===== config.mk =====
export PLATFORM = ihp-sg13g2
export DESIGN_NAME = core_mem_driver
export DESIGN_NICKNAME = d
export VERILOG_FILES = /design/src/rtl/core_mem_driver.sv
export SDC_FILE = /design/constraint.sdc
export NUM_CORES = 1
export LEC_CHECK = 0
export ABC_AREA = 1
export BUFFER_PORTS_ARGS = -buffer_cell sg13g2_buf_4
export CORE_MARGIN = 20
export CORE_UTILIZATION = 36
export DETAILED_ROUTE_END_ITERATION = 10
export HOLD_SLACK_MARGIN = 0.15
export PLACE_DENSITY = 0.65
export SKIP_CTS_REPAIR_TIMING = 1
export SLEW_MARGIN = 40
export SYNTH_ARGS = -nofsm -noshare
export SYNTH_HDL_FRONTEND = slang
export SYNTH_SLANG_ARGS = --single-unit

===== constraint.sdc =====
create_clock -name CLK -period 1.15 [get_ports CLK]
set_input_delay 0.0575 -clock CLK [delete_from_list [all_inputs] [get_ports CLK]]
set_output_delay 0.0575 -clock CLK [all_outputs]
set_load 0.02 [all_outputs]

===== src/rtl/core_mem_driver.sv =====
// Controller end of a core-memory drive/sense interface: decodes the word address onto four
// one-hot active-low drive groups and sequences the destructive-read and restore/write phases.
module core_mem_driver #(
  parameter int SETUP_CYC = 2,
  parameter int READ_CYC  = 8,
  parameter int SENSE_AT  = 5,
  parameter int GAP_CYC   = 1,
  parameter int WRITE_CYC = 8
) (
  input  logic        CLK,
  input  logic        RESET,
  input  logic        REQ,
  input  logic        WRITE,
  input  logic [11:0] ADDR,
  input  logic        WDATA,
  output logic        BUSY,
  output logic        ACK,
  output logic        RDATA,
  output logic        SENSE_ERR,
  output logic [7:0]  AnAXVN,
  output logic [7:0]  AnAYVN,
  output logic [7:0]  AnAX0VN,
  output logic [7:0]  AnAY0VN,
  output logic        AnRDMV,
  output logic        AnRDMVN,
  output logic        MmSYNCV,
  output logic        AnINHBSV,
  input  logic        EDmX,
  input  logic        EDmY
);

  localparam int CW = 8;

  typedef enum logic [2:0] {stIdle, stSetup, stRead, stGap, stWrite, stDone} state_t;

  state_t          state, nextState;
  logic [CW-1:0]   phaseCnt;
  logic [11:0]     addrLat, addrNext;
  logic            wrLat, wrNext, wdLat, wdNext;
  logic            sx, sy, sxNext, syNext;
  logic            accept, senseNow, restoreNext, driving, stateChange;

  always_comb begin
    nextState = state;
    unique case (state)
      stIdle:  if (REQ) nextState = stSetup;
      stSetup: if (phaseCnt == CW'(SETUP_CYC - 1)) nextState = stRead;
      stRead:  if (phaseCnt == CW'(READ_CYC - 1)) nextState = (GAP_CYC == 0) ? stWrite : stGap;
      stGap:   if (phaseCnt == CW'(GAP_CYC - 1)) nextState = stWrite;
      stWrite: if (phaseCnt == CW'(WRITE_CYC - 1)) nextState = stDone;
      stDone:  nextState = stIdle;
      default: nextState = stIdle;
    endcase

    accept   = (state == stIdle) && REQ;
    addrNext = accept ? ADDR  : addrLat;
    wrNext   = accept ? WRITE : wrLat;
    wdNext   = accept ? WDATA : wdLat;

    // Sense accumulators restart on entry to READ and only listen from SENSE_AT onward.
    senseNow = (state == stRead) && (phaseCnt >= CW'(SENSE_AT));
    if (nextState == stRead && state != stRead) begin
      sxNext = 1'b0;
      syNext = 1'b0;
    end else begin
      sxNext = sx | (senseNow & EDmX);
      syNext = sy | (senseNow & EDmY);
    end

    restoreNext = wrNext ? wdNext : sxNext;
    driving     = (nextState == stSetup) || (nextState == stRead) ||
                  (nextState == stGap)   || (nextState == stWrite);
    stateChange = (nextState != state);
  end

  // All outputs are registered from the next-state decode so drive lines switch cleanly on edges.
  always_ff @(posedge CLK) begin
    if (RESET) begin
      state     <= stIdle;
      phaseCnt  <= '0;
      addrLat   <= '0;
      wrLat     <= 1'b0;
      wdLat     <= 1'b0;
      sx        <= 1'b0;
      sy        <= 1'b0;
      BUSY      <= 1'b0;
      ACK       <= 1'b0;
      RDATA     <= 1'b0;
      SENSE_ERR <= 1'b0;
      AnAXVN    <= 8'hFF;
      AnAYVN    <= 8'hFF;
      AnAX0VN   <= 8'hFF;
      AnAY0VN   <= 8'hFF;
      AnRDMV    <= 1'b0;
      AnRDMVN   <= 1'b0;
      MmSYNCV   <= 1'b0;
      AnINHBSV  <= 1'b0;
    end else begin
      state    <= nextState;
      phaseCnt <= stateChange ? '0 : phaseCnt + 1'b1;
      addrLat  <= addrNext;
      wrLat    <= wrNext;
      wdLat    <= wdNext;
      sx       <= sxNext;
      sy       <= syNext;
      BUSY     <= (nextState != stIdle);
      ACK      <= (nextState == stDone);
      if (nextState == stDone) begin
        RDATA     <= sxNext;
        SENSE_ERR <= sxNext ^ syNext;
      end
      AnAXVN   <= driving ? ~(8'd1 << addrNext[2:0]) : 8'hFF;
      AnAYVN   <= driving ? ~(8'd1 << addrNext[5:3]) : 8'hFF;
      AnAX0VN  <= driving ? ~(8'd1 << addrNext[8:6]) : 8'hFF;
      AnAY0VN  <= driving ? ~(8'd1 << addrNext[11:9]) : 8'hFF;
      AnRDMV   <= (nextState == stRead);
      AnRDMVN  <= (nextState == stWrite);
      MmSYNCV  <= stateChange && ((nextState == stRead) || (nextState == stWrite));
      AnINHBSV <= (nextState == stWrite) && !restoreNext;
    end
  end

endmodule


==> flow_results.org, run 1 <==
** Synth
- Synthesis handed over a netlist of 316 instances.
- Synth cell types :: 27
- Sequential area share after synthesis :: 60.3%
- Synthesized cell area :: 5440 um2
- Yosys warning count :: 1
- Avg Synthesized Cell Area :: 17.2 um2
- In this run, synthesis produced a sequential element count of 67.

** Clock tree
- After clock tree synthesis, the clock-pin slew on the worst setup and hold paths is 30 ps.
- The tree is rooted in a sg13g2_buf_4.
- Maximum buffer depth of the clock tree :: 2
- The clock reaches the later pin of the worst-skew pair after 330 ps.
- CTS tree :: built
- Number of buffers added by the clock tree synthesis step :: 17
- The clock drives 67 sinks.
- The H-tree was split into 4 levels.

** Power and ir drop
- Dividing total power by cell area gives a power density of 735 nW/um2.
- Cell leakage power :: 0.442 uW
- Maximum vdd drop :: 0.0104 V

** Die
- Initial standard-cell utilization of the core :: 37.9%
- From bottom edge to top edge, the die measures 163 um.
- # IOs :: 59
- Die Span X :: 163 um
- Tap Cells :: 0
- The floorplan step defined a die boundary enclosing 26500 um2.
- The floorplan has 31 rows.
- After floorplanning, the core was sized to cover 14300 um2.

** Drt
- Count of routing violations after the opening detailed-route iteration :: 95
- Post-detailed-route via-to-cell ratio :: 4.66
- First-pass DRT Iterations :: 4
- Wl on Metal2 :: 6190 um
- In this run the remaining antenna-violating nets after routing total 0.
- Routed wire length on Metal3 :: 3930 um
- Vias :: 2572
- Dividing the detail-routed wire length by the instance count gives 18.7 um.
- For this run, design rule violations remaining after detail routing come to 0.
- Detailed-route wire length :: 10300 um
- The detailed router used layers up to and including Metal4.
- The routed design uses 180 um of Metal4 wire.

** Finish
- For this run, the post-layout net count is 560.
- The count of cells in the finished layout, fillers not included, comes to 552.
- Cells fill 57.2% of the core in the end.
- Antenna diode count :: 0
- The library cell used most frequently in the layout, excluding fill and tap cells, is sg13g2_tiehi.
- Fraction of layout instances using a drive strength above 1 :: 25.2%
- Signed area change from the synthesized netlist to the final layout :: 50.7%
- The top cell types in the final layout, fill and taps aside, are sg13g2_tiehi, sg13g2_buf_4, sg13g2_dfrbpq_1, sg13g2_nor2_1, sg13g2_buf_1.

** Timing
- The clock arrives with 3.66 ps of skew.
- The final-report hold violation count was 0.
- Headroom to the max-slew limit :: 91.4%
- Post-Route Hold Slack :: 257 ps
- In the finished design, the share of the clock period the worst path needs comes to 108%.
- Number of max-slew violations in the final report :: 0
- The max-fanout violation count was 1.
- Final setup vio count :: 45
- Final Critical Period :: 1240 ps
- Setup repair after global routing missed its margin :: yes
- For the final routed database, the setup TNS stands at -2910 ps.
- At the pin with the least slew margin, the transition time is 215 ps.
- Based on the critical path, the design can be clocked at up to 804 MHz.
- Once routing completed, OpenROAD measured the worst setup slack at -93.4 ps.

** Hold path
- Worst Hold Launch :: REQ
- The min-delay analysis places its worst path in the category in -> reg.

** Job
- Max Cap Violations :: 0

** Critical path
- The startpoint identified for the worst register-to-register timing path is state[2].
- For the worst setup path, the data arrival time is 1440 ps.
- Worst setup path category :: reg -> reg
- Worst Setup Start Kind :: flop
- Critical path data required time :: 1340 ps
- CP max FO :: 8
- Tracing the worst setup path back leads to its startpoint at state[2].
- STA classifies the critical path endpoint as a flop.

** Place
- Number of port buffers :: 58
- After detailed placement, the design holds a cell count of 493.
- Gp weighted congestion :: 0.496
- Timing analysis after detailed placement gives a worst setup slack of -141 ps.
- Detailed placement ended at an HPWL of 7690 um.

** Global route
- The first global-routing pass estimated 15700 um of wire.
- Number of global-route vias before repair :: 2562
- Maximum number of pins on one net before global-route repair :: 17
- All-Layer GR Usage :: 5.28%
- Initial antenna violation count :: 0
- For this run the aggregate overflow at the end of global routing stands at 0.

** Status
- The checks that failed: max-fanout violations, negative setup slack.
- The flow ran to the end, but the final reports show violations.
per-stage QoR:
| step | total power, uW | cell area [um2] |
|---|---|---|
| after CTS | 5890 | 7640 |
| after floorplan | 3810 | 5920 |
| after detailed placement | 4110 | 7180 |
| after global placement | 4090 | 7180 |
| final | 6030 | 8200 |
| after global routing | 6280 | 8200 |
per-layer routing:
metal   up-vias  track usage (%)
Metal5        -                0
Metal4        0           0.0864
Metal3       33             7.67
Metal2     1088             14.1
Metal1     1451                -
Yosys cell counts:
library cell,count,area [um2]
sg13g2_nor3_1,4,36.3
sg13g2_buf_8,4,94.3
sg13g2_a21oi_1,2,18.1
sg13g2_o21ai_1,17,154
sg13g2_buf_1,5,36.3
sg13g2_inv_1,20,109
sg13g2_inv_2,3,21.8
sg13g2_nor2b_1,10,90.7
sg13g2_nand3_1,42,381
sg13g2_nor2b_2,9,114
sg13g2_and2_1,2,18.1
sg13g2_nor4_1,1,10.9
sg13g2_nand3b_1,2,25.4
sg13g2_buf_4,2,29.0
sg13g2_nor2_2,4,43.5
sg13g2_buf_2,2,18.1
sg13g2_xnor2_1,4,58.1
sg13g2_nand2_1,32,232
sg13g2_dfrbpq_1,67,3280
sg13g2_nand4_1,1,10.9
sg13g2_and3_1,1,12.7
sg13g2_nor2_1,62,450
sg13g2_nand2b_1,14,127
sg13g2_xor2_1,2,29.0
sg13g2_or2_1,1,9.07
sg13g2_nand2_2,2,21.8
sg13g2_tiehi,1,7.26
critical path, cell delays in order (launching register included):
cell             delay, ps
sg13g2_dfrbpq_2        200
sg13g2_nor2_2           70
sg13g2_nand3_1         130
sg13g2_buf_4           130
sg13g2_o21ai_1         120
sg13g2_buf_1           130
sg13g2_nand2_1         110
sg13g2_nor2_1          100
sg13g2_nand3_1         110
state kept, by name, indices dropped and copies added (netlist names):
signal	flops
AnRDMV	1
AnAY0VN	8
SENSE_ERR	1
AnAX0VN	8
MmSYNCV	1
sy	1
AnAYVN	8
phaseCnt	8
addrLat	12
AnAXVN	8
ACK	1
RDATA	1
sx	1
AnRDMVN	1
wdLat	1
wrLat	1
state	3
BUSY	1
AnINHBSV	1
power by group:
group / total (uW) / switching (uW) / internal (uW)
combinational: 1050 / 517 / 528
sequential: 3230 / 30.9 / 3200
clock: 1750 / 667 / 1080
total: 6030 / 1220 / 4810
cells by family after synthesis:
group                  share of synthesized area [%]
AND/OR/NAND/NOR                                 29.1
flip-flops                                      60.3
buffers and inverters                           5.67
AO/OA/AOI/OAI                                   3.17
XOR/XNOR                                        1.60
other                                          0.133
layout make-up:
type                       count  area, um2
fill                         781       6140
multi-input combinational    212       1910
timing repair buffer         153       1910
clock inverter                13       70.8
sequential                    67       3290
clock buffer                  17        392
tie                           67        486
inverter                      23        131
worst paths after layout:
path | end | slack, ps | depth (start not counted)
setup / recovery | AnAY0VN[2] | -90 | 8
setup reg to reg | AnAY0VN[2] | -90 | 8
hold reg to reg | SENSE_ERR | 340 | 2
hold / removal | addrLat[8] | 260 | 7
No activity file was read; power rests on OpenSTA's default activity.
==> inputs of run 2 (changes only) <==
ABC_AREA = not set   (was 1)
CAP_MARGIN = 20   (was not set)
CORE_UTILIZATION = 50   (was 36)
PLACE_DENSITY = 0.83   (was 0.65)
==> run 2 against run 1 <==
The flow still finishes with violations (max-fanout violations, negative setup slack). Global-route usage grew 1.1 points. Synthesized area grew 4.3%. Count of clock-buffer cells in the layout is the same. First-iteration DRC count grew 12%. Register-to-register slack is essentially flat. Largest power group unchanged.
==> flow_results.org, run 2 <==
** Finish
- The library cells used most frequently in the layout, excluding fill and tap cells, are sg13g2_tiehi, sg13g2_buf_4, sg13g2_dfrbpq_1, sg13g2_buf_1, sg13g2_nand2b_1.
- Antenna diode count :: 0 (unchanged)
- The number of nets in the finished design is 525 (-6.3%).
- The fraction of final layout cells with drive strength greater than 1 is 19.7% (-5.5 points).
- The post-route core utilization is 74.4% (+17 points).
- Most frequent standard cell in the layout excluding fill and tap cells :: sg13g2_tiehi
- The flip-flop count of the largest register, all copies and words added came to 12 (unchanged).
- The area growth from synthesis to layout is 41.9%.
- Register containing the most flip-flops in the final layout :: addrLat

** Synth
- Avg Synthesized Cell Area :: 18.4 um2 (+6.7%)
- Count leader, synth :: sg13g2_dfrbpq_1
- Biggest area contributors in the synthesized netlist :: sg13g2_dfrbpq_1, sg13g2_nand2b_1, sg13g2_nand2_1
- Ranked by instance count, the synthesized netlist is headed by sg13g2_dfrbpq_1, sg13g2_nand2b_1, sg13g2_nand2_1.
- Count of mapped cells out of synthesis :: 309 (-2.2%)
- The flip-flop and latch count after synthesis is 67 (unchanged).
- Share of the synthesized area in the top cell type :: 57.8% (-2.5 points)
- Yosys warning count :: 1 (unchanged)
- The fraction of the yosys area taken by sequential cells came to 57.8% (-2.5 points).
- For this run, the leading register cell type out of synthesis is sg13g2_dfrbpq_1.
- Synthesized cell area :: 5680 um2 (+4.3%)
- Post-synth top area cell :: sg13g2_dfrbpq_1
- The number of unique standard cell types used by synthesis was 32 (+19%).

** Clock tree
- Level count of the clock H-tree :: 4 (unchanged)
- Number of buffers added by the clock tree synthesis step :: 17 (unchanged)
- The tree is rooted in a sg13g2_buf_4.
- CTS tree :: built
- Number of sinks on the clock net :: 67 (unchanged)
- The buffer levels on the longest clock path is 2 (unchanged).
- CTS clk-pin slew, worst paths :: 30 ps (about the same)
- The clock latency reported for the late side of the worst-skew pair was 340 ps (about the same).

** Critical path
- Reg2Reg Launch Point :: phaseCnt[5]
- The cell family contributing the most delay on the critical path is simple AND/OR/NAND/NOR gates.
- The slowest stage of the critical path belongs to the cell sg13g2_or4_1.
- Data arrival time of the critical path :: 1460 ps (+20 ps)
- Max stage delay on crit path :: 270 ps (+70 ps)
- Critical path buffer and inverter count :: 1 (-1)
- Critical path data required time :: 1370 ps (+30 ps)
- Launching instance or port of the critical path :: phaseCnt[5]
- CP max FO :: 5 (-3)
- Worst setup path category :: reg -> reg
- Capturing element type of the critical path :: flop
- Traced cell by cell, the critical path runs through or4_1 > nor4_2 > buf_2 > nand2_2 > a221oi_1 > and3_1.
- Worst Setup Start Kind :: flop

** Timing
- The final critical-path setup slack came to -86.5 ps (+6.90 ps).
- The final setup violation count came to 20 (-56%).
- The shortest clock period the worst path allows after layout was 1240 ps (-6.90 ps).
- Headroom to the max-slew limit :: 91.1% (-0.29 points)
- The measured slew at the worst slew-check pin is 222 ps (+7.39 ps).
- The max-fanout violation count came to 1 (unchanged).
- The final max-slew violation count was 0 (unchanged).
- The worst clock skew on the final layout came to 5.64 ps (+1.98 ps).
- Post-Route Hold Slack :: 260 ps (+2.92 ps)
- Final worst-path cycle share :: 108% (-0.60 points)
- Upper clock frequency limit :: 809 MHz (+0.56%)
- Number of endpoints with negative hold slack in the final report :: 0 (unchanged)
- Setup repair after global routing could not meet its margin everywhere.

** Drt
- First-pass DRT Iterations :: 4 (unchanged)
- The detailed router's first-iteration violation count came to 106 (+12%).
- Post-detailed-route via-to-cell ratio :: 5.07 (+8.9%)
- Number of nets with antenna violations after routing :: 0 (unchanged)
- Vias :: 2623 (+2.0%)
- The Metal2 layer wirelength in the final routing is 6090 um (-1.7%).
- The DRC violation count after routing came to 0 (unchanged).
- Mean routed wirelength per cell :: 20.0 um (+7.4%)
- The Metal3 wire length came to 4090 um (+4.0%).
- The aggregate routed wire length came to 10400 um (+0.55%).
- The Metal4 wire length is 185 um (+2.8%).

** Global route
- Grt ovf :: 0 (unchanged)
- The total routing usage reported by global routing is 6.43% (+1.1 points).
- Maximum number of pins on one net before global-route repair :: 17 (unchanged)
- Number of global-route vias before repair :: 2518 (-1.7%)
- Global-route wire length before repair :: 15300 um (-2.1%)
- The number of antenna violations at the first check in global routing is 0 (unchanged).

** Place
- The final weighted congestion in routability-driven placement came to 0.504 (+1.7%).
- The count of input and output buffers was 58 (unchanged).
- HPWL Detailed :: 7660 um (-0.42%)

** Die
- Total die area :: 21500 um2 (-19%)
- Initial standard-cell utilization of the core :: 52.4% (+14 points)
- Chip Height :: 147 um (-10%)
- Tap Cells :: 0 (unchanged)
- The number of placement rows came to 27 (-13%).
- Core ar. :: 10800 um2 (-25%)
- The count of boundary I/O pins is 59 (unchanged).
- Die Span X :: 147 um (-10%)

** Status
- The flow ran to the end, but the final reports show violations.
- The checks that failed: max-fanout violations, negative setup slack.

** Job
- Max Cap Violations :: 0 (unchanged)

** Power and ir drop
- The maximum vdd drop is 0.00683 V (-34%).
- Cell leakage power :: 0.230 uW (-48%)
- The power per cell area came to 689 nW/um2 (-6.3%).

** Hold path
- The tightest min-delay check is of the in -> reg type.
- Worst Hold Launch :: RESET
## run 2: changes by cell type after synthesis, moves of 4 or more
cell / previous run / this run
sg13g2_nand2_1: 32 / 25
sg13g2_nor2b_2: 9 / 0
sg13g2_nor2_1: 62 / 17
sg13g2_nor3_1: 4 / 13
sg13g2_and2_1: 2 / 8
sg13g2_or2_1: 1 / 17
sg13g2_nand2b_1: 14 / 35
sg13g2_nor2_2: 4 / 0
sg13g2_nand3_1: 42 / 16
sg13g2_a21oi_1: 2 / 12
sg13g2_mux2_1: 0 / 7
sg13g2_nand3b_1: 2 / 13
sg13g2_a221oi_1: 0 / 4
sg13g2_inv_1: 20 / 10
## run 2: report_power, final
| part | internal (uW) | switching [uW] |
|---|---|---|
| clock | 1080 | 652 |
| sequential | 3140 | 38.6 |
| combinational | 319 | 311 |
| total | 4540 | 1000 |
## run 2: cell families (layout without fill, tap and decap cells)
kind of cell / count (synthesis) / in the layout / synth area share [%]
buf+inv: 23 / 165 / 3.71
xor+xnor: 10 / 10 / 2.56
compound gates: 36 / 36 / 6.33
mux: 7 / 7 / 2.24
flops: 67 / 67 / 57.8
other cells: 1 / 67 / 0.128
simple gates: 165 / 165 / 27.2
## run 2: worst min-delay path, delay by kind of cell
family	cells	cell delay, ps
buf+inv	2	460
compound gates	1	40
## run 2: cell type report
class | count | area [um2]
Clock buffer | 17 | 392
Clock inverter | 13 | 70.8
Fill cell | 483 | 2770
Inverter | 10 | 54.4
Multi-Input combinational cell | 218 | 2200
Sequential cell | 67 | 3290
Tie cell | 67 | 486
Timing Repair Buffer | 125 | 1560
## run 2: per-stage QoR
step / total power, uW / setup TNS, ps / instance area [um2] / instances / worst slack, ps
6_report: 5550 / -812 / 8050 / 517 / -86.5
5_1_grt: 5740 / -3160 / 8050 / 517 / -156
4_1_cts: 5520 / -118 / 7630 / 490 / -69.7
3_5_place_dp: 3770 / -68.4 / 7170 / 460 / -56.9
3_3_place_gp: 3750 / -91.0 / 7170 / 460 / -68.2
2_1_floorplan: 3590 / 0 / 6160 / 375 / 4.07
## run 2: worst paths after layout
kind,to,slack (ps),cells after the start
worst max-delay path,AnINHBSV,-90,6
worst min-delay path,RDATA,260,3
worst max register to register,AnINHBSV,-90,6
worst min register to register,RDATA,320,2
## run 2: metal layers
layer | vias up | GRT usage [%] | part of all wire (%)
Metal5 | - | 0 | 0
Metal4 | 0 | 0 | 1.8
Metal3 | 36 | 9.63 | 39
Metal2 | 1149 | 17.0 | 59
Metal1 | 1438 | - | -
==> inputs of run 3 (changes only) <==
CORE_ASPECT_RATIO = 2   (was not set)
CTS_CLUSTER_SIZE = 4   (was not set)
==> run 3 against run 2 <==
The flow still finishes with violations (max-fanout violations, negative setup slack). Routed wire length grew 26%. Global-route usage is 0.99 points higher. Die area increased by 2.4%. Design area up 6.0%. Count of clock-buffer cells in the layout did not move. Combinational power grew 11%. Via count rose by 14%. Final cell count increased by 1.2%. Maximum frequency shrank 4.2%. Clock skew rose by 3.0 ps. Sequential share of layout area decreased by 2.3 points. Critical path type unchanged.
==> flow_results.org, run 3 (synthesized netlist as in run 2, its figures left out) <==
** Critical path
- Worst setup path category :: reg -> reg
- Worst Setup Start Kind :: flop
- Capturing element type of the critical path :: flop
- The required time of the critical path is 1320 ps (-50 ps).
- CP max FO :: 3 (-2)
- Data arrival time of the critical path :: 1460 ps (about the same)

** Timing
- The final critical-path setup slack is -140 ps (-53.6 ps).
- The measured slew at the worst slew-check pin was 237 ps (+14.3 ps).
- Headroom to the max-slew limit :: 90.6% (-0.57 points)
- The maximum operating frequency came to 775 MHz (-4.2%).
- Number of max-fanout violations in the final report :: 1 (unchanged)
- Number of max-slew violations in the final report :: 0 (unchanged)
- The worst clock skew on the final layout is 8.66 ps (+3.02 ps).
- Setup repair after global routing could not meet its margin everywhere.
- Number of endpoints with negative hold slack in the final report :: 0 (unchanged)
- Final setup vio count :: 24 (+20%)
- The shortest clock period the worst path allows after layout is 1290 ps (+53.6 ps).
- Post-Route Hold Slack :: 311 ps (+51.5 ps)
- Final worst-path cycle share :: 112% (+4.7 points)

** Power and ir drop
- The relative contribution of the clock network to total power was 43.4% (+12 points).
- The cell internal power dissipation was 5600 uW (+23%).
- The maximum vdd drop is 0.0120 V (+76%).
- The switching share of power is 18.4% (+0.36 points).
- Portion of total power attributed to combinational logic :: 10.1% (-1.3 points)
- Power Density :: 804 nW/um2 (+17%)
- Power after layout :: 6870 uW (+24%)
- The sequential share of power was 46.5% (-11 points).
- Cell leakage power :: 0.240 uW (+4.2%)
- Power spent charging and discharging nets :: 1270 uW (+26%)

** Drt
- Count of routing violations after the opening detailed-route iteration :: 283 (+170%)
- The detail-routed via count per cell came to 5.71 (+13%).
- The aggregate routed wire length is 13100 um (+26%).
- The overall via count from detail_route came to 2988 (+14%).
- Mean routed wirelength per cell :: 25.0 um (+25%)
- Residual DRC count :: 0 (unchanged)
- First-pass DRT Iterations :: 5 (+1)
- The number of nets with antenna violations after routing is 0 (unchanged).

** Global route
- The number of antenna violations at the first check in global routing was 0 (unchanged).
- The total routing usage reported by global routing is 7.42% (+0.99 points).
- Grt ovf :: 0 (unchanged)
- The wire length of the first global-routing pass was 17100 um (+12%).
- The via count of the first global-routing pass is 2482 (-1.4%).
- The maximum number of pins on one net before global-route repair is 17 (unchanged).

** Die
- Chip Height :: 191 um (+30%)
- The starting density of the core is 51.4% (-1.0 points).
- The width of the chip is 115 um (-21%).
- Tap Cells :: 0 (unchanged)
- The number of placement rows was 39 (+44%).
- The core footprint is 11000 um2 (+2.0%).
- Total die area :: 22000 um2 (+2.4%)
- The count of boundary I/O pins came to 59 (unchanged).

** Hold path
- The worst hold path belongs to the class reg -> reg.

** Place
- HPWL Detailed :: 8410 um (+9.8%)
- The cell count after placement is 458 (-0.43%).
- Gp weighted congestion :: 0.544 (+7.8%)
- Number of port buffers :: 58 (unchanged)

** Clock tree
- Number of sinks on the clock net :: 67 (unchanged)
- The buffer levels on the longest clock path is 2 (unchanged).
- TritonCTS built the clock tree.
- Number of buffers added by the clock tree synthesis step :: 17 (unchanged)
- Clk Tree Root Cell :: sg13g2_buf_8
- The clock edge transition at the registers on the reported setup and hold paths was 30 ps (about the same).
- The clock latency reported for the late side of the worst-skew pair was 290 ps (-50 ps).
- The maximum level of the CTS H-tree was 4 (unchanged).

** Job
- The number of maximum-capacitance violations is 0 (unchanged).

** Finish
- The number of diodes added for antenna fixing came to 0 (unchanged).
- Count of nets after finishing :: 531 (+1.1%)
- Register containing the most flip-flops in the final layout :: addrLat
- Non-filler instance count after layout :: 523 (+1.2%)
- Final core utilization :: 77.4% (+3.0 points)
- Most frequent standard cell in the layout excluding fill and tap cells :: sg13g2_tiehi
- Fraction of layout instances using a drive strength above 1 :: 22.6% (+2.8 points)
- Relative to the synthesized area, the layout overhead comes to 50.4%.
- Final-layout fill cell count :: 394 (-18%)
- The flip-flop count of the largest register, all copies and words added is 12 (unchanged).
- In the layout the commonest cells are sg13g2_tiehi, sg13g2_buf_4, sg13g2_dfrbpq_1, sg13g2_buf_1, sg13g2_nand2b_1.

** Status
- Result of the run :: finished, violations left
- Violated checks :: max-fanout violations, negative setup slack
==> run 3: changes by cell type in the layout (fill, tap and decap cells not counted), moves of 2 or more <==
cell	previous run	this run
sg13g2_buf_8	18	5
sg13g2_buf_16	0	16
sg13g2_buf_1	39	41
sg13g2_buf_2	4	6
sg13g2_nor2_2	3	9
sg13g2_nor2_1	14	8
==> run 3: layer usage <==
| metal | vias up | wire length [um] | track usage (%) | part of all wire, % |
|---|---|---|---|---|
| Metal5 | - | 23 | 0 | 0.18 |
| Metal4 | 4 | 1260 | 0.132 | 9.6 |
| Metal3 | 181 | 4050 | 8.36 | 31 |
| Metal2 | 1352 | 7760 | 23.4 | 59 |
| Metal1 | 1451 | - | - | - |
==> run 3: area by class of cell <==
cell class / count / area, um2 / share of cell area (%)
Clock inverter: 13 / 70.8 / 0.829
Inverter: 10 / 56.2 / 0.659
Tie cell: 67 / 486 / 5.69
Sequential cell: 67 / 3290 / 38.6
Multi-Input combinational cell: 218 / 2240 / 26.2
Timing Repair Buffer: 131 / 1640 / 19.2
Clock buffer: 17 / 749 / 8.78
==> run 3: power by group through the flow <==
| stage | clock, uW | sequential, uW | combinational, uW |
|---|---|---|---|
| floorplan | 0 | 3230 | 361 |
| global placement | 0 | 3200 | 555 |
| detailed placement | 0 | 3210 | 570 |
| CTS | 2990 | 3190 | 577 |
| global route | 3110 | 3200 | 751 |
| finish | 2980 | 3190 | 697 |
==> run 3: stage by stage <==
step                      cell area (um2)  setup WS (ps)  setup TNS (ps)
after CTS                            7990           -109            -531
after global routing                 8540           -209           -3490
after detailed placement             7170           -102            -338
after floorplan                      6160           4.07               0
after global placement               7170          -89.9            -180
final                                8540           -140           -1550
==> run 3: final timing paths <==
kind	start	endpoint	slack [ps]	cells after the start
hold reg to reg	RDATA	RDATA	310	2
hold / removal	RDATA	RDATA	310	2
setup / recovery	phaseCnt[3]	AnINHBSV	-140	5
setup reg to reg	phaseCnt[3]	AnINHBSV	-140	5
==> run 3: critical path, cell delays in order (launching register included) <==
cell and delay (ps):
sg13g2_dfrbpq_2 190, sg13g2_or4_1 260, sg13g2_nor4_2 210, sg13g2_o21ai_1 140, sg13g2_a221oi_1 220, sg13g2_and3_1 160
